This run uses the IHP SG13G2 PDK with a modified .lib file. The gates' delay, capacitance and power values were changed, so the results differ from those of the original IHP SG13G2. The other PDK files (.lef, .gds, wire RC) are unchanged.

**src/rtl/lane_striper_1xn.sv**
```systemverilog
// lane_striper_1xn
// ----------------
// Stripes a serial stream of WIDTH-bit symbols round-robin across up to LANES
// lane slots and presents each completed group as one parallel word with
// per-lane valids. The link width can change at runtime (x1/x2/x4/...), but a
// new width only takes effect at a group boundary. A flush closes a partial
// group and pads the unfilled lanes. The output register is held under
// backpressure.
//
// Ports
//   clk           rising-edge clock
//   reset         synchronous, active-high reset
//   data_in       input symbol
//   valid_in      data_in valid
//   ready_in      block can accept data_in this cycle (combinational)
//   flush         close the current partial group (honoured only when ready_in=1)
//   active_lanes  requested link width: 1,2,4,...,LANES; illegal values mean LANES
//   out_ready     downstream accepts the presented group
//   data_out      lane i at data_out[i*WIDTH +: WIDTH]
//   valid_out     per-lane valid of the presented group
//   group_cnt     number of groups launched, wraps at 16 bits

module lane_striper_1xn #(
    parameter int unsigned      WIDTH = 8,
    parameter int unsigned      LANES = 4,
    parameter logic [WIDTH-1:0] PAD   = 8'hF7,
    localparam int unsigned     LW    = $clog2(LANES) + 1
) (
    input  logic                   clk,
    input  logic                   reset,
    input  logic [WIDTH-1:0]       data_in,
    input  logic                   valid_in,
    output logic                   ready_in,
    input  logic                   flush,
    input  logic [LW-1:0]          active_lanes,
    input  logic                   out_ready,
    output logic [LANES*WIDTH-1:0] data_out,
    output logic [LANES-1:0]       valid_out,
    output logic [15:0]            group_cnt
);

    localparam int unsigned PW = $clog2(LANES);

    // Write pointer into the assembly register.
    logic [PW-1:0]          ptr_q, ptr_d;
    // Width latched on the first symbol of a group.
    logic [LW-1:0]          act_q, act_d;
    // Assembly slots for the group under construction.
    logic [WIDTH-1:0]       asm_q [LANES];
    logic [WIDTH-1:0]       asm_d [LANES];
    // Presented output group.
    logic [LANES*WIDTH-1:0] dout_q, dout_d;
    logic [LANES-1:0]       vld_q, vld_d;
    logic [15:0]            cnt_q, cnt_d;

    logic [LW-1:0] dec_act;
    logic [LW-1:0] eff_act;
    logic [LW-1:0] ptr_ext;
    logic [LW-1:0] fill_n;
    logic          accept;
    logic          last_sym;
    logic          flush_go;
    logic          launch;

    // Width decode: anything that is not a power of two in 1..LANES selects
    // the full width.
    always_comb begin
        dec_act = LW'(LANES);
        if ((active_lanes != '0) &&
            ((active_lanes & (active_lanes - LW'(1))) == '0) &&
            (active_lanes <= LW'(LANES))) begin
            dec_act = active_lanes;
        end
    end

    // Mid-group the latched width wins so a width change cannot split a group.
    assign ptr_ext  = LW'(ptr_q);
    assign eff_act  = (ptr_q == '0) ? dec_act : act_q;

    // The output register can be overwritten only when empty or being drained.
    assign ready_in = (vld_q == '0) || out_ready;
    assign accept   = valid_in && ready_in;
    assign last_sym = accept && (ptr_ext == eff_act - LW'(1));

    // A flush with nothing assembled and nothing arriving is a no-op.
    assign flush_go = flush && ready_in && (accept || (ptr_q != '0));
    assign launch   = last_sym || flush_go;

    // Number of slots filled in the launched group, counting this cycle's symbol.
    assign fill_n   = accept ? (ptr_ext + LW'(1)) : ptr_ext;

    always_comb begin
        ptr_d  = ptr_q;
        act_d  = act_q;
        asm_d  = asm_q;
        dout_d = dout_q;
        vld_d  = vld_q;
        cnt_d  = cnt_q;

        if (accept) begin
            asm_d[ptr_q] = data_in;
            if (ptr_q == '0) begin
                act_d = dec_act;
            end
            ptr_d = ptr_q + PW'(1);
        end

        if (launch) begin
            ptr_d = '0;
            // asm_d already carries the symbol accepted this cycle.
            for (int i = 0; i < LANES; i++) begin
                if (LW'(i) < fill_n) begin
                    dout_d[i*WIDTH +: WIDTH] = asm_d[i];
                    vld_d[i]                 = 1'b1;
                end else begin
                    dout_d[i*WIDTH +: WIDTH] = PAD;
                    vld_d[i]                 = 1'b0;
                end
            end
            cnt_d = cnt_q + 16'd1;
        end else if (out_ready) begin
            // data_out is left as is; only the valids are retired.
            vld_d = '0;
        end
    end

    always_ff @(posedge clk) begin
        if (reset) begin
            ptr_q  <= '0;
            act_q  <= LW'(LANES);
            dout_q <= '0;
            vld_q  <= '0;
            cnt_q  <= '0;
            for (int i = 0; i < LANES; i++) begin
                asm_q[i] <= '0;
            end
        end else begin
            ptr_q  <= ptr_d;
            act_q  <= act_d;
            dout_q <= dout_d;
            vld_q  <= vld_d;
            cnt_q  <= cnt_d;
            for (int i = 0; i < LANES; i++) begin
                asm_q[i] <= asm_d[i];
            end
        end
    end

    assign data_out  = dout_q;
    assign valid_out = vld_q;
    assign group_cnt = cnt_q;

endmodule

```
**config.mk**
```make
export PLATFORM = ihp-sg13g2
export DESIGN_NAME = lane_striper_1xn
export DESIGN_NICKNAME = d
export VERILOG_FILES = /design/src/rtl/lane_striper_1xn.sv
export SDC_FILE = /design/constraint.sdc
export NUM_CORES = 1
export LEC_CHECK = 0
export BUFFER_PORTS_ARGS = -buffer_cell sg13g2_buf_2
export CAP_MARGIN = 25
export CELL_PAD_IN_SITES_DETAIL_PLACEMENT = 1
export CELL_PAD_IN_SITES_GLOBAL_PLACEMENT = 1
export CORE_MARGIN = 20
export CORE_UTILIZATION = 23
export DETAILED_ROUTE_END_ITERATION = 8
export GPL_TIMING_DRIVEN = 1
export HOLD_SLACK_MARGIN = 0.05
export LIB_FILES = /design/modified/sg13g2_stdcell_typ_1p20V_25C.lib
export PLACE_DENSITY = 0.49
export RECOVER_POWER = 25
export SYNTH_ARGS = -nofsm -noshare
export SYNTH_HDL_FRONTEND = slang
export SYNTH_SLANG_ARGS = --single-unit
```
**constraint.sdc**
```tcl
create_clock -name clk -period 1.9 [get_ports clk]
set_clock_uncertainty 0.15 [all_clocks]
set_input_delay 0.38 -clock clk [delete_from_list [all_inputs] [get_ports clk]]
set_output_delay 0.38 -clock clk [all_outputs]
set_load 0.02 [all_outputs]
```
**ihp-sg13g2_excerpts/config.mk**
```make
# Excerpt of ihp-sg13g2/config.mk
# The design's config.mk overrides what is set with ?=.
export DONT_USE_CELLS += \
sg13g2_lgcp_1 \
sg13g2_sighold \
sg13g2_slgcp_1 \
sg13g2_dfrbp_2
export CORE_MARGIN ?= 17.5
export PLACE_DENSITY ?= 0.65
export MIN_ROUTING_LAYER    ?= Metal2
export MAX_ROUTING_LAYER    ?= Metal5
```
**ihp-sg13g2_excerpts/tech.lef**
```lef
# Excerpt of ihp-sg13g2/lef/sg13g2_tech.lef
LAYER Metal2
  TYPE ROUTING ;
  DIRECTION VERTICAL ;
  PITCH 0.48 ;
  WIDTH 0.20 ;
END Metal2
LAYER Metal3
  TYPE ROUTING ;
  DIRECTION HORIZONTAL ;
  PITCH 0.42 ;
  WIDTH 0.20 ;
END Metal3
LAYER Metal4
  TYPE ROUTING ;
  DIRECTION VERTICAL ;
  PITCH 0.48 ;
  WIDTH 0.20 ;
END Metal4
LAYER Metal5
  TYPE ROUTING ;
  DIRECTION HORIZONTAL ;
  PITCH 0.42 ;
  WIDTH 0.20 ;
END Metal5
# Excerpt of ihp-sg13g2/lef/sg13g2_stdcell.lef
SITE CoreSite
  CLASS CORE ;
  SIZE 0.48 BY 3.78 ;
END CoreSite
```
**ihp-sg13g2_excerpts/setRC.tcl**
```tcl
# Excerpt of ihp-sg13g2/setRC.tcl
# kohm/um and pF/um, for estimates until the routed wires are extracted.
set_layer_rc -layer Metal2 -resistance 2.53519E-03 -capacitance 1.69121E-04
set_layer_rc -layer Metal3 -resistance 1.54329E-03 -capacitance 1.82832E-04
set_layer_rc -layer Metal4 -resistance 6.31424E-04 -capacitance 1.66454E-04
set_layer_rc -layer Metal5 -resistance 6.84051E-04 -capacitance 8.57431E-05
set_wire_rc -signal -resistance 2.07259E-03 -capacitance 1.73072E-04
set_wire_rc -clock -resistance 2.48603E-03 -capacitance 1.44812E-04
```
**ihp-sg13g2_excerpts/modified/cells.lib**
```liberty
/* modified .lib: these are not the original PDK's values */
/* An excerpt, not the whole library; the values are the modified ones that the flow read. Cells:
   for some kinds of gate, the type with the most instances after synthesis (run 1). It also covers
   part of the worst setup path after synthesis (run 1). Delay tables are given for some arcs of
   that path, cut to the rows and columns near its slews and loads. Where several tables fit an
   arc's edges, the slowest sets its delay; tables that set no delay on this path are left out.
   Further tables are examples, with their first few index points only. Other cells, attributes and
   tables are omitted. */
/* /design/modified/sg13g2_stdcell_typ_1p20V_25C.lib (modified) */
library (sg13g2_stdcell_typ_1p20V_25C) {
  delay_model : table_lookup;
  capacitive_load_unit (1,pf);
  leakage_power_unit : "1pW";
  time_unit : "1ns";
  voltage_unit : "1V";
  nom_voltage : 1.2;
  power_lut_template (POWER_7x7ds1) {
    variable_1 : input_transition_time;
    variable_2 : total_output_net_capacitance;
  }
  lu_table_template (TIMING_DELAY_7x7ds1) {
    variable_1 : input_net_transition;
    variable_2 : total_output_net_capacitance;
  }
  power_lut_template (passive_POWER_7x1ds1) {
    variable_1 : input_transition_time;
  }
  cell (sg13g2_a21oi_1) {
    area : 9.072;
    cell_leakage_power : 98.4502;
    pin (Y) {
      direction : "output";
      function : "!((A1*A2)+B1)";
      timing () {
        related_pin : "A1";
        timing_sense : negative_unate;
        timing_type : combinational;
        cell_rise (TIMING_DELAY_7x7ds1) {
          index_1 ("0.0186, 0.0966, 0.174");
          index_2 ("0.001, 0.0234");
          values ( \
            "0.0394046, 0.150111", \
            "0.0610242, 0.177376", \
            "0.0728587, 0.2003" \
          );
        }
      }
    }
    pin (A1) {
      direction : "input";
      capacitance : 0.00304406;
    }
    pin (A2) {
      direction : "input";
      capacitance : 0.00307998;
    }
    pin (B1) {
      direction : "input";
      capacitance : 0.00290707;
    }
  }
  cell (sg13g2_and4_1) {
    area : 14.5152;
    cell_leakage_power : 94.1836;
    pin (X) {
      direction : "output";
      function : "(A*B*C*D)";
      timing () {
        related_pin : "A";
        timing_sense : positive_unate;
        timing_type : combinational;
        cell_rise (TIMING_DELAY_7x7ds1) {
          index_1 ("0.0186, 0.0966, 0.174");
          index_2 ("0.001, 0.0234");
          values ( \
            "0.141091, 0.243846", \
            "0.178386, 0.281992", \
            "0.208847, 0.31359" \
          );
        }
      }
    }
    pin (A) {
      direction : "input";
      capacitance : 0.00213279;
    }
    pin (B) {
      direction : "input";
      capacitance : 0.00224621;
    }
    pin (C) {
      direction : "input";
      capacitance : 0.00224207;
    }
    pin (D) {
      direction : "input";
      capacitance : 0.00224924;
    }
  }
  cell (sg13g2_buf_1) {
    area : 7.2576;
    cell_leakage_power : 98.1821;
    pin (X) {
      direction : "output";
      function : "A";
    }
    pin (A) {
      direction : "input";
      capacitance : 0.00215022;
    }
  }
  cell (sg13g2_buf_16) {
    area : 45.36;
    pin (X) {
      direction : "output";
      function : "A";
      timing () {
        related_pin : "A";
        timing_sense : positive_unate;
        timing_type : combinational;
        cell_rise (TIMING_DELAY_7x7ds1) {
          index_1 ("0.0186, 0.0966, 0.174");
          index_2 ("0.001, 0.3744, 0.624");
          values ( \
            "0.0621263, 0.144236, 0.193143", \
            "0.103907, 0.187341, 0.236146", \
            "0.131009, 0.216681, 0.265269" \
          );
        }
      }
    }
    pin (A) {
      direction : "input";
      capacitance : 0.0161974;
    }
  }
  cell (sg13g2_buf_8) {
    area : 23.5872;
    pin (X) {
      direction : "output";
      function : "A";
      timing () {
        related_pin : "A";
        timing_sense : positive_unate;
        timing_type : combinational;
        cell_rise (TIMING_DELAY_7x7ds1) {
          index_1 ("0.0186, 0.0966");
          index_2 ("0.001, 0.1872");
          values ( \
            "0.0620161, 0.142869", \
            "0.103983, 0.186141" \
          );
        }
      }
    }
    pin (A) {
      direction : "input";
      capacitance : 0.00813749;
    }
  }
  cell (sg13g2_dfrbpq_1) {
    area : 48.9888;
    cell_leakage_power : 260.363;
    pin (Q) {
      direction : "output";
      function : "IQ";
      timing () {
        related_pin : "CLK";
        timing_sense : non_unate;
        timing_type : rising_edge;
        cell_rise (TIMING_DELAY_7x7ds1) {
          index_1 ("0.0186, 0.0966");
          index_2 ("0.001, 0.0234, 0.039");
          values ( \
            "0.126613, 0.17946, 0.214546", \
            "0.157045, 0.210359, 0.245539" \
          );
        }
      }
    }
    pin (CLK) {
      direction : "input";
      capacitance : 0.00229883;
      internal_power () {
        rise_power (passive_POWER_7x1ds1) {
          index_1 ("0.0186, 0.0966");
          values ( \
            "0.0169016, 0.0163106" \
          );
        }
      }
    }
    pin (D) {
      direction : "input";
      capacitance : 0.00117828;
    }
    pin (RESET_B) {
      direction : "input";
      capacitance : 0.00422193;
    }
    ff (IQ,IQN) {
      clear : "RESET_B'";
      clocked_on : "CLK";
      next_state : "D";
    }
  }
  cell (sg13g2_inv_1) {
    area : 5.4432;
    cell_leakage_power : 39.062;
    pin (Y) {
      direction : "output";
      function : "!(A)";
      timing () {
        related_pin : "A";
        timing_sense : negative_unate;
        timing_type : combinational;
        cell_rise (TIMING_DELAY_7x7ds1) {
          index_1 ("0.0186, 0.0966, 0.174");
          index_2 ("0.001, 0.0234, 0.039, 0.0648");
          values ( \
            "0.0252946, 0.104423, 0.157609, 0.245403", \
            "0.0489951, 0.156676, 0.211981, 0.30006", \
            "0.0608349, 0.198067, 0.259822, 0.351722" \
          );
        }
      }
    }
    pin (A) {
      direction : "input";
      capacitance : 0.00260938;
    }
  }
  cell (sg13g2_mux2_1) {
    area : 18.144;
    cell_leakage_power : 248.802;
    pin (X) {
      direction : "output";
      function : "(!S*A0)+(S*A1)";
      timing () {
        related_pin : "S";
        timing_sense : negative_unate;
        timing_type : combinational;
        when : "(A0 * !A1)";
        cell_fall (TIMING_DELAY_7x7ds1) {
          index_1 ("0.0186, 0.0966");
          index_2 ("0.001, 0.0234, 0.039");
          values ( \
            "0.166328, 0.245621, 0.288973", \
            "0.20639, 0.285596, 0.329095" \
          );
        }
      }
      internal_power () {
        related_pin : "S";
        rise_power (POWER_7x7ds1) {
          index_1 ("0.0186, 0.0966, 0.174");
          index_2 ("0.001, 0.0234");
          values ( \
            "0.0105291, 0.0109705", \
            "0.0104231, 0.0108422", \
            "0.0103869, 0.0107239" \
          );
        }
      }
    }
    pin (A0) {
      direction : "input";
      capacitance : 0.00219663;
    }
    pin (A1) {
      direction : "input";
      capacitance : 0.00227884;
    }
    pin (S) {
      direction : "input";
      capacitance : 0.00398974;
    }
  }
  cell (sg13g2_nand2_1) {
    area : 7.2576;
    cell_leakage_power : 49.5598;
    pin (Y) {
      direction : "output";
      function : "!(A*B)";
      timing () {
        related_pin : "A";
        timing_sense : negative_unate;
        timing_type : combinational;
        cell_fall (TIMING_DELAY_7x7ds1) {
          index_1 ("0.0966, 0.174, 0.3294");
          index_2 ("0.001, 0.0234, 0.039");
          values ( \
            "0.040757, 0.127511, 0.177236", \
            "0.050645, 0.154922, 0.208046", \
            "0.0641672, 0.198009, 0.260331" \
          );
        }
      }
    }
    pin (A) {
      direction : "input";
      capacitance : 0.00314566;
    }
    pin (B) {
      direction : "input";
      capacitance : 0.00324615;
    }
  }
  cell (sg13g2_nand2b_1) {
    area : 9.072;
    pin (Y) {
      direction : "output";
      function : "!(!A_N*B)";
      timing () {
        related_pin : "B";
        timing_sense : negative_unate;
        timing_type : combinational;
        cell_rise (TIMING_DELAY_7x7ds1) {
          index_1 ("0.0186, 0.0966, 0.174");
          index_2 ("0.001, 0.0234, 0.039");
          values ( \
            "0.0201407, 0.0696751, 0.103111", \
            "0.0403012, 0.103048, 0.137315", \
            "0.0509534, 0.129729, 0.16782" \
          );
        }
      }
    }
    pin (A_N) {
      direction : "input";
      capacitance : 0.00244398;
    }
    pin (B) {
      direction : "input";
      capacitance : 0.00329765;
    }
  }
  cell (sg13g2_nor3_1) {
    area : 9.072;
    cell_leakage_power : 66.5589;
    pin (Y) {
      direction : "output";
      function : "!(A+B+C)";
      timing () {
        related_pin : "A";
        timing_sense : negative_unate;
        timing_type : combinational;
        cell_rise (TIMING_DELAY_7x7ds1) {
          index_1 ("0.0186, 0.0966");
          index_2 ("0.001, 0.0234, 0.039");
          values ( \
            "0.0690899, 0.248042, 0.370928", \
            "0.092106, 0.272686, 0.395957" \
          );
        }
      }
      internal_power () {
        related_pin : "C";
        rise_power (POWER_7x7ds1) {
          index_1 ("0.0186, 0.0966, 0.174");
          index_2 ("0.001, 0.0234");
          values ( \
            "0.00353867, 0.00392793", \
            "0.00337786, 0.00367236", \
            "0.00351815, 0.00360593" \
          );
        }
      }
    }
    pin (A) {
      direction : "input";
      capacitance : 0.00255933;
    }
    pin (B) {
      direction : "input";
      capacitance : 0.00256892;
    }
    pin (C) {
      direction : "input";
      capacitance : 0.00246395;
    }
  }
  cell (sg13g2_o21ai_1) {
    area : 9.072;
    cell_leakage_power : 119.042;
    pin (Y) {
      direction : "output";
      function : "!((A1+A2)*B1)";
      timing () {
        related_pin : "A1";
        timing_sense : negative_unate;
        timing_type : combinational;
        cell_rise (TIMING_DELAY_7x7ds1) {
          index_1 ("0.0186, 0.0966, 0.174");
          index_2 ("0.001, 0.0234");
          values ( \
            "0.0534732, 0.178902", \
            "0.0762786, 0.204826", \
            "0.0911072, 0.227012" \
          );
        }
      }
    }
    pin (A1) {
      direction : "input";
      capacitance : 0.00256238;
    }
    pin (A2) {
      direction : "input";
      capacitance : 0.00253886;
    }
    pin (B1) {
      direction : "input";
      capacitance : 0.00243932;
    }
  }
  cell (sg13g2_or3_1) {
    area : 12.7008;
    cell_leakage_power : 97.5384;
    pin (X) {
      direction : "output";
      function : "(A+B+C)";
      timing () {
        related_pin : "A";
        timing_sense : positive_unate;
        timing_type : combinational;
        cell_rise (TIMING_DELAY_7x7ds1) {
          index_1 ("0.0186, 0.0966");
          index_2 ("0.001, 0.0234");
          values ( \
            "0.0735943, 0.150705", \
            "0.120204, 0.197764" \
          );
        }
      }
    }
    pin (A) {
      direction : "input";
      capacitance : 0.00233481;
    }
    pin (B) {
      direction : "input";
      capacitance : 0.00227487;
    }
    pin (C) {
      direction : "input";
      capacitance : 0.00216277;
    }
  }
  cell (sg13g2_tiehi) {
    area : 7.2576;
    cell_leakage_power : 53.4208;
    pin (L_HI) {
      direction : "output";
      function : "1";
    }
  }
  cell (sg13g2_xnor2_1) {
    area : 14.5152;
    cell_leakage_power : 163.604;
    pin (Y) {
      direction : "output";
      function : "!(A^B)";
      timing () {
        related_pin : "A";
        timing_sense : non_unate;
        timing_type : combinational;
        cell_rise (TIMING_DELAY_7x7ds1) {
          index_1 ("0.0186, 0.0966, 0.174");
          index_2 ("0.001, 0.0234, 0.039");
          values ( \
            "0.0467806, 0.160317, 0.237658", \
            "0.0704665, 0.187981, 0.265636", \
            "0.0851806, 0.211876, 0.290201" \
          );
        }
      }
    }
    pin (A) {
      direction : "input";
      capacitance : 0.00584666;
    }
    pin (B) {
      direction : "input";
      capacitance : 0.00529184;
    }
  }
}
```
Results with the modified .lib:
======== Use of the excerpt's cells after synthesis (run 1) ========
instances and area
  cell type         number  area of all instances (µm²)
  dfrbpq_1          81      3968.1
  nand2_1           54      391.9
  nor3_1            49      444.5
  a21oi_1           44      399.2
  mux2_1            29      526.2
  buf_1             28      203.2
  o21ai_1           25      226.8
  inv_1             23      125.2
  or3_1             10      127.0
  buf_8             4       94.3
  buf_16            3       136.1
  and4_1            3       43.5
  xnor2_1           2       29.0
  nand2b_1          2       18.1
  tiehi             1       7.3
  other types (18)  126     1215.5
  total             484     7956.0

======== Worst setup path after synthesis (run 1), arc by arc ========
Ideal clock, no wire load.
start of the path
  path kind ............................... input to register
  input arrival ........................... 0.3800 ns
arcs
  cell type  arc     edge in and out  input transition (ns)  fanout  load capacitance (pF)  arc delay (ns)  output arrival (ns)
  inv_1      A -> Y  fall -> rise     0.0000                 8       0.0257                 0.0998          0.4798
  nand2_1    A -> Y  rise -> fall     0.1329                 3       0.0263                 0.1498          0.6296
  nand2b_1   B -> Y  fall -> rise     0.1300                 2       0.0057                 0.0595          0.6891
  nand3_1    B -> Y  rise -> fall     0.0451                 5       0.0174                 0.1256          0.8147
  nand2_2    A -> Y  fall -> rise     0.1269                 1       0.0083                 0.0449          0.8597
  buf_8      A -> X  rise -> rise     0.0361                 7       0.0573                 0.0960          0.9556
  buf_16     A -> X  rise -> rise     0.0469                 10      0.0403                 0.0860          1.0416
  mux2_1     S -> X  rise -> fall     0.0280                 1       0.0012                 0.1718          1.2134
end of the path
  arrival time ............................ 1.2134 ns
  data required time ...................... 1.6498 ns
  slack ................................... 0.4364 ns

Results with the modified .lib:
==> metrics, run 1 <==
Comb pwr share 0.084; synthesized instance count 484; WHS 83.85 ps; RSZ-0062 raised after global routing false; #FFs+latches synth 81; I/O pin count 69; Layout area overhead 24.01%; CTS Buf Count 17; root cell of the clock tree buf_8; placed cell areas 0.009039 mm²; placed cell count 642; crit share post-route 0.8603; area of the die 0.05107 mm²; GRT Residual Overflow 0; n_taps 0; critical path capture point type flip-flop; Ys Warns 1; Layout Utilization 0.2927; finished layout cell area 0.009867 mm²; CTS tree done; Antenna diodes 0; xor and xnor area share after synthesis 0.005473; CTS H-Tree Depth 4; max-fanout violation count 1; CP startpoint kind flip-flop; CTS Hold Buffers Added 0; clock transition at the registers of the reported paths 30 ps; CTS Sinks 81; first-pass GRT wire length 29.85 mm; status complete, but fails checks; gpl congestion 0.5113; post_cts resized 0; largest net degree at the start of global routing 17; crit path DAT 1720 ps; final setup TNS 0 ps; Seq/Total Area, Yosys 0.4988; vias 3673; core area 0.03370 mm²; # setup viols final 0; Top Usage Layer GRT Metal2; Internal 5143 µW; fin. max-slew vios 0; post-synthesis mux area share 0.06614; vias in the first global route 4297; initial antenna violation count 0; part of the power in registers 0.627; max_cap viols 0; GRT Util Overall 0.05239; compound-gate portion of the synthesized area 0.1040; # rows 48; clock tree buffer depth 2; fraction of layout cells with a size suffix above 1 0.1172; GRT Metal4 Usage 0; Skew-Pair Late Insertion Delay 330 ps; leakage power 1.334 µW; final hold violation count 0; min Tclk post-route 1635 ps; failing checks fanout limit; DRC marker count from the first detailed-route iteration 98; drt total wl 18.88 mm; hold crit path type reg -> reg; PortBufs 68; crit path max fanout 7; Critical Path RT 1980 ps; chip height 226.0 µm; switching share of power 0.1492; type of the worst setup path reg -> reg; die width 226.0 µm; simple-gate share of the synthesized area 0.2408; Power Density 612.8 mW/mm²; HPWL after detailed placement 14.88 mm; vias per cell 5.450; clock power share 0.289; Sw Pwr 901.9 µW; Max VDD drop 10.32 mV; DRT Pass-1 Iters 4; Layout Cells excl Fill 674; largest family of logic cells by synthesized area simple AND/OR/NAND/NOR gates; initial core utilization 0.2361; Worst-Margin Slew 352.2 ps; Post-route DRC 0; Peak Freq 0.6118 GHz; remaining antenna violation count 0; Metal2 GRT Util 0.1216; Slew headroom 0.8595; Metal3 Use GR 0.09098; final net count 677; post-synth cell types 33; mapped cell area 0.007956 mm²; commonest cells after routing, fill and taps aside dfrbpq_1 (81), tiehi (81), buf_1 (77), buf_2 (58), nand2_1 (54); Post-CTS Setup Inserts 0; routed length per instance 28.01 µm; Mean Syn Cell Area 16.44 µm²
## routing by layer
layer	wire length [µm]	vias up
Metal1	-	1998
Metal2	9619	1656
Metal3	9150	19
Metal4	110	0
Metal5	0	-
## power groups by stage
stage | logic (µW) | clock network (µW) | registers, µW
2_1_floorplan | 345 | 0 | 3860
3_3_place_gp | 526 | 0 | 3830
3_5_place_dp | 530 | 0 | 3830
4_1_cts | 532 | 1800 | 3790
5_1_grt | 578 | 1880 | 3800
6_report | 508 | 1750 | 3790
## cell families (layout without fill, tap and decap cells)
logic type / Yosys count / count (layout)
simple gates: 219 / 219
xor+xnor: 3 / 3
mux: 29 / 29
compound gates: 84 / 84
buf+inv: 67 / 177
other cells: 1 / 81
flops: 81 / 81
## area by class of cell
cell class                      count  area (µm²)
Timing Repair Buffer              122       987.0
Clock buffer                       32       885.4
Inverter                           23       125.2
Tie cell                           81       587.9
Sequential cell                    81        3968
Fill cell                        2496       23840
Multi-Input combinational cell    335        3313
## cells in the mapped netlist, drive strengths merged
library cell / count / area (µm²)
a21o: 1 / 12.70
or4: 1 / 14.52
nor3: 50 / 460.9
o21ai: 25 / 226.8
and3: 3 / 38.10
xnor2: 2 / 29.03
nor2: 40 / 290.3
nand2: 55 / 402.8
nand4: 4 / 43.55
and2: 3 / 27.22
tiehi: 1 / 7.258
or3: 10 / 127.0
nand3: 8 / 72.58
inv: 23 / 125.2
a21oi: 44 / 399.2
nor4: 2 / 21.77
mux2: 29 / 526.2
dfrbpq: 81 / 3968
buf: 44 / 542.5
or2: 3 / 27.22
nand3b: 3 / 38.10
nor2b: 32 / 290.3
a221oi: 10 / 145.2
a22oi: 4 / 43.39
and4: 3 / 43.55
nand2b: 2 / 18.14
xor2: 1 / 14.52
## worst max-delay path, stage by stage, from the launching register on
cell and delay, ps:
dfrbpq_1 170, or4_1 290, a22oi_1 210, buf_1 160, buf_1 180, nand4_1 130
or3_1 180, a21oi_1 60
## path summary, 6_finish.rpt
path                                   start       endpoint  slack [ps]  cells past startpoint
worst max-delay path            valid_out[3]  group_cnt[11]         270                      7
worst min-delay path               asm_q[24]      asm_q[24]          80                      2
worst max register to register  valid_out[3]  group_cnt[11]         270                      7
worst min register to register     asm_q[24]      asm_q[24]          80                      2
## sequential cells by signal, summed over array words and instances (netlist names)
signal and flops:
act_q 3, asm_q 24, data_out 32, group_cnt 16
ptr_q 2, valid_out 4
## per-stage QoR
step,worst slack (ps),power (µW)
after floorplan,436.4,4208
after global placement,164.8,4355
after detailed placement,124.4,4361
after CTS,223.4,6125
after global routing,82.69,6256
final,265.4,6047
Note: power is estimated with default switching activity, not from simulation.
==> run 2, diff against run 1 <==
--- a/config.mk
+++ b/config.mk
@@ -9,6 +9,7 @@
 export CAP_MARGIN = 25
 export CELL_PAD_IN_SITES_DETAIL_PLACEMENT = 1
 export CELL_PAD_IN_SITES_GLOBAL_PLACEMENT = 1
+export CORE_ASPECT_RATIO = 1.1
 export CORE_MARGIN = 20
 export CORE_UTILIZATION = 23
 export DETAILED_ROUTE_END_ITERATION = 8
@@ -17,6 +18,7 @@
 export LIB_FILES = /design/modified/sg13g2_stdcell_typ_1p20V_25C.lib
 export PLACE_DENSITY = 0.49
 export RECOVER_POWER = 25
+export SLEW_MARGIN = 20
 export SYNTH_ARGS = -nofsm -noshare
 export SYNTH_HDL_FRONTEND = slang
 export SYNTH_SLANG_ARGS = --single-unit
Results with the modified .lib:
==> run 2 against run 1 <==
- the flow still finishes with violations (fanout limit)
- hold slack improved by 1.5 ps
- utilization is essentially flat
- combinational power decreased by 0.8%
- routed wire length grew 1.7%
- sequential power about the same
- die area hardly changed
- setup slack better by 48 ps
- via count rose by 0.90%
- register-to-register slack improved by 50 ps
==> metrics, run 2 (synthesized netlist as in run 1, its figures left out) <==
status complete, but fails checks; failing checks fanout limit; hold wc startpoint asm_q[30]; Worst Hold End asm_q[30]; WL Metal4 262 µm (+140%); Routed Metal3 length 8.247 mm (-9.9%); Sw Pwr 903.7 µW (+0.20%); fin worst setup slack 313.9 ps (+48.49 ps); CTS Sinks 81 (unchanged); type of the worst setup path reg -> reg; n_taps 0 (unchanged); critical path capture point type flip-flop; gpl congestion 0.4942 (-3.3%); Antenna diodes 0 (unchanged); Max VDD drop 17.49 mV (+70%); vias per cell 5.565 (+2.1%); CTS Buf Count 17 (unchanged); part of the power in registers 0.628 (about the same); final setup TNS 0 ps (unchanged); wl on Metal2 10.70 mm (+11%); GRT Residual Overflow 0 (unchanged); CTS H-Tree Depth 4 (unchanged); CTS Hold Buffers Added 0 (unchanged); CP cell instances or2_1 > a22oi_1 > or3_1 > and3_1 > buf_8 > buf_8 > or3_1 > a21oi_1; Post-route DRC 0 (unchanged); # setup viols final 0 (unchanged); initial core utilization 0.2377 (+0.001612); routed length per instance 28.84 µm (+3.0%); Peak Freq 0.6305 GHz (+3.1%); RR Startpoint ptr_q[0]; post_cts resized 0 (unchanged); max_cap viols 0 (unchanged); largest net degree at the start of global routing 17 (unchanged); fraction of layout cells with a size suffix above 1 0.1126 (-0.004598); clock power share 0.289 (about the same); max incr delay on CP 220 ps (-70 ps); crit path max fanout 8 (+1); crit path DAT 1660 ps (-60 ps); Slew headroom 0.8668 (+0.007259); max reg flops 32 (unchanged); Worst-Margin Slew 334.0 ps (-18.20 ps); DRT Pass-1 Iters 4 (unchanged); RSZ-0062 raised after global routing false; HPWL after detailed placement 14.96 mm (+0.56%); I/O pin count 69 (unchanged); first-pass GRT wire length 29.34 mm (-1.7%); Skew-Pair Late Insertion Delay 330 ps (about the same); root cell of the clock tree buf_8; vias 3706 (+0.90%); final net count 669 (-1.2%); Layout area overhead 23.31%; CP startpoint kind flip-flop; min Tclk post-route 1586 ps (-48.49 ps); leakage power 1.324 µW (-0.71%); cells on worst reg2reg path 8 (+1); worst reg2reg setup slack 310 ps (+50 ps); max-fanout violation count 1 (unchanged); commonest cells after routing, fill and taps aside dfrbpq_1 (81), tiehi (81), buf_1 (73), nand2_1 (54), buf_2 (54); Critical Path RT 1970 ps (about the same); final hold violation count 0 (unchanged); core area 0.03348 mm² (-0.68%); Power Density 616.1 mW/mm² (+0.54%); pre-CTS setup slack 146.0 ps (+21.60 ps); Internal 5140 µW (about the same); slowest cell on the critical path dfrbpq_1; # rows 50 (+4.2%); Hold Crit Depth 2 (unchanged); clock tree buffer depth 2 (unchanged); area of the die 0.05109 mm² (about the same); crit share post-route 0.8348 (-0.02552); Comb pwr share 0.083 (about the same); initial antenna violation count 0 (unchanged); clock transition at the registers of the reported paths 30 ps (about the same); DRC marker count from the first detailed-route iteration 173 (+77%); Layout Utilization 0.2931 (+0.0003190); PortBufs 68 (unchanged); hold crit path type reg -> reg; drt total wl 19.21 mm (+1.7%); Worst R2R End group_cnt[6]; switching share of power 0.1495 (+0.0003500); chip height 235.1 µm (+4.0%); die width 217.3 µm (-3.8%); CTS tree done; GRT Util Overall 0.05159 (-0.0008046); Post-CTS Setup Inserts 0 (unchanged); remaining antenna violation count 0 (unchanged); fin. max-slew vios 0 (unchanged); vias in the first global route 4067 (-5.4%)
[run 2: worst max path at each step]
stage | to | from
after CTS | group_cnt[6] | ptr_q[0]
after detailed placement | group_cnt[6] | active_lanes[0]
final | group_cnt[6] | ptr_q[0]
after global placement | group_cnt[3] | active_lanes[1]
after floorplan | data_out[10] | out_ready
after global routing | group_cnt[10] | valid_out[3]
[run 2: layer usage]
layer / vias up / global-route usage / share of wire
Metal1: 1988 / - / -
Metal2: 1689 / 0.1311 / 0.56
Metal5: - / 0 / 0
Metal3: 29 / 0.08030 / 0.43
Metal4: 0 / 0.001044 / 0.014
[run 2: power groups by stage]
stage / clock network, µW / logic (µW) / registers (µW)
6_report: 1740 / 504 / 3800
5_1_grt: 1860 / 570 / 3800
4_1_cts: 1790 / 528 / 3800
3_5_place_dp: 0 / 525 / 3830
3_3_place_gp: 0 / 522 / 3830
2_1_floorplan: 0 / 345 / 3860
[run 2: worst max-delay path: cells and delay by family (launching register included)]
kind / cells / cell delay [ps]
flip-flops: 1 / 220
AO/OA/AOI/OAI: 2 / 160
AND/OR/NAND/NOR: 4 / 720
buffers and inverters: 2 / 230
[run 2: cell type report]
| type | count | area [µm²] |
|---|---|---|
| Clock buffer | 32 | 885.4 |
| Fill cell | 2469 | 23670 |
| Inverter | 23 | 125.2 |
| Multi-Input combinational cell | 335 | 3313 |
| Sequential cell | 81 | 3968 |
| Tie cell | 81 | 587.9 |
| Timing Repair Buffer | 114 | 930.8 |
[run 2: per-stage QoR]
| stage | power (µW) | cell area [µm²] | std cells | hold slack [ps] |
|---|---|---|---|---|
| floorplan | 4208 | 8537 | 564 | 69.60 |
| global placement | 4353 | 8983 | 634 | 77.96 |
| detailed placement | 4360 | 8983 | 634 | 80.00 |
| CTS | 6118 | 9869 | 666 | 87.67 |
| global route | 6232 | 9810 | 666 | 101.7 |
| finish | 6045 | 9810 | 666 | 85.39 |
==> run 3, diff against run 2 <==
--- a/config.mk
+++ b/config.mk
@@ -16,7 +16,7 @@
 export GPL_TIMING_DRIVEN = 1
 export HOLD_SLACK_MARGIN = 0.05
 export LIB_FILES = /design/modified/sg13g2_stdcell_typ_1p20V_25C.lib
-export PLACE_DENSITY = 0.49
+export PLACE_DENSITY = 0.51
 export RECOVER_POWER = 25
 export SLEW_MARGIN = 20
 export SYNTH_ARGS = -nofsm -noshare
==> constraint.sdc (replaced) <==
create_clock -name clk -period 1.35 [get_ports clk]
set_clock_uncertainty 0.15 [all_clocks]
set_input_delay 0.27 -clock clk [delete_from_list [all_inputs] [get_ports clk]]
set_output_delay 0.27 -clock clk [all_outputs]
set_load 0.02 [all_outputs]
Results with the modified .lib:
==> run 3 against run 2 <==
- the run ends with fanout limit, setup timing unresolved
- die area stayed put
- final cell count rose by 14%
- count of clock-buffer cells in the layout did not move
- hold slack worse by 0.84 ps
- sequential cell count did not move
- global-route usage rose by 0.10 points
- non-clock buffer count grew 93
- setup slack got worse by 350 ps
- total power is 45% higher
- largest power group unchanged
==> metrics, run 3 (synthesized netlist as in run 1, its figures left out) <==
Peak Freq 0.7199 GHz; GRT Residual Overflow 0 (unchanged); DRT Pass-1 Iters 4 (unchanged); commonest non-fill, non-tap cell in the layout buf_1; crit share post-route 1.029; drt total wl 19.73 mm (+2.7%); Max VDD drop 9.969 mV (-43%); critical path capture point type output pin; max_cap viols 0 (unchanged); clock tree buffer depth 2 (unchanged); vias per cell 5.241 (-5.8%); commonest cells after routing, fill and taps aside buf_1 (103), tiehi (81), dfrbpq_1 (78), buf_2 (77), nand2_1 (53); CP startpoint kind flip-flop; gpl congestion 0.4890 (-1.1%); max reg flops 32 (unchanged); clock transition at the registers of the reported paths 30 ps (about the same); wl on Metal2 11.53 mm (+7.8%); PortBufs 68 (unchanged); # setup viols final 17 (+17); finished layout cell area 0.01129 mm² (+15%); CTS tree done; status complete, but fails checks; Antenna diodes 0 (unchanged); Routed Metal3 length 8.028 mm (-2.7%); pre-CTS setup slack -202.0 ps (-348.0 ps); Skew-Pair Late Insertion Delay 330 ps (about the same); DRC marker count from the first detailed-route iteration 140 (-19%); final net count 762 (+14%); Power Density 775.8 mW/mm² (+26%); GRT Util Overall 0.05259 (+0.001002); initial core utilization 0.2377 (unchanged); crit path DAT 970 ps (-690 ps); Comb pwr share 0.111 (+0.028); Worst-Margin Slew 190.6 ps (-143.4 ps); fin. max-slew vios 0 (unchanged); root cell of the clock tree buf_8; Slew headroom 0.9240 (+0.05718); crit path max fanout 3 (-5); max-fanout violation count 1 (unchanged); fraction of layout cells with a size suffix above 1 0.1976 (+0.08502); Internal 7440 µW (+45%); Layout area overhead 41.94%; first-pass GRT wire length 30.45 mm (+3.8%); final hold violation count 0 (unchanged); largest net degree at the start of global routing 17 (unchanged); Post-route DRC 0 (unchanged); WHS 84.55 ps (-0.8399 ps); WL Metal4 170 µm (-35%); # rows 50 (unchanged); CTS Sinks 81 (unchanged); routed length per instance 26.00 µm (-9.8%); initial antenna violation count 0 (unchanged); vias in the first global route 4340 (+6.7%); part of the power in registers 0.609 (-0.019); placed cell areas 0.009712 mm² (+8.1%); Sw Pwr 1319 µW (+46%); core area 0.03348 mm² (unchanged); switching share of power 0.1506 (+0.001055); fin worst setup slack -39.15 ps (-353.1 ps); leakage power 1.252 µW (-5.5%); min Tclk post-route 1389 ps; n_taps 0 (unchanged); Critical Path RT 930 ps (-1040 ps); die width 217.3 µm (unchanged); CTS Buf Count 17 (unchanged); remaining antenna violation count 0 (unchanged); vias 3978 (+7.3%); RSZ-0062 raised after global routing true; hold crit path type reg -> reg; type of the worst setup path reg -> out; HPWL after detailed placement 15.59 mm (+4.2%); area of the die 0.05109 mm² (unchanged); clock power share 0.279 (-0.010); I/O pin count 69 (unchanged); final setup TNS -182.0 ps (-182.0 ps); chip height 235.1 µm (unchanged); failing checks fanout limit, setup timing; Layout Utilization 0.3373 (+0.04428); CTS H-Tree Depth 4 (unchanged)
-- run 3: cell types whose count changed in the layout (fill, tap and decap cells not counted), sizes merged --
cell         change
buf             +82
dlygate4sd3     +11
-- run 3: through the flow --
stage	instances	power, µW
after floorplan	564	5928
after global placement	697	6231
after detailed placement	697	6246
after CTS	751	8805
after global routing	759	9037
final	759	8761
-- run 3: final timing paths --
| path | startpoint | endpoint | slack, ps | depth (start not counted) |
|---|---|---|---|---|
| worst min-delay path | asm_q[9] | asm_q[9] | 80 | 2 |
| worst max register to register | ptr_q[0] | group_cnt[10] | -20 | 9 |
| worst max-delay path | valid_out[3] | ready_in | -40 | 4 |
| worst min register to register | asm_q[9] | asm_q[9] | 80 | 2 |
-- run 3: layer usage --
| layer | vias to the layer above | track usage | share of wire |
|---|---|---|---|
| Metal5 | - | 0 | 0 |
| Metal4 | 0 | 0 | 0.0086 |
| Metal3 | 22 | 0.07917 | 0.41 |
| Metal2 | 1771 | 0.1383 | 0.58 |
| Metal1 | 2185 | - | - |
-- run 3: power groups by stage --
stage	combinational, µW	sequential (µW)	clock [µW]
2_1_floorplan	491	5440	0
3_3_place_gp	847	5380	0
3_5_place_dp	857	5390	0
4_1_cts	948	5340	2520
5_1_grt	1070	5350	2610
6_report	975	5340	2450
-- run 3: critical path, cell delays in order, from the launching register on --
cell	delay, ps
dfrbpq_1	160
or4_1	270
nand2_2	50
buf_8	80
buf_8	80
-- run 3: cell type report --
cell class              instances  area, µm²
clock buffers                  32      885.4
multi-input cells             335       3417
inverters                      23      127.0
repair buffers                207       2302
tie cells                      81      587.9
fillers                      2432      22180
flip-flops and latches         81       3974
-- run 3: timing repair --
item,4_1_cts,5_1_grt
hold buffers,11,0
endpoints found under the hold margin,26,0
setup buffers,11,8
setup endpoints to repair,48,75
pin swaps,29,18
gates resized for setup,27,30
cloned,0,0
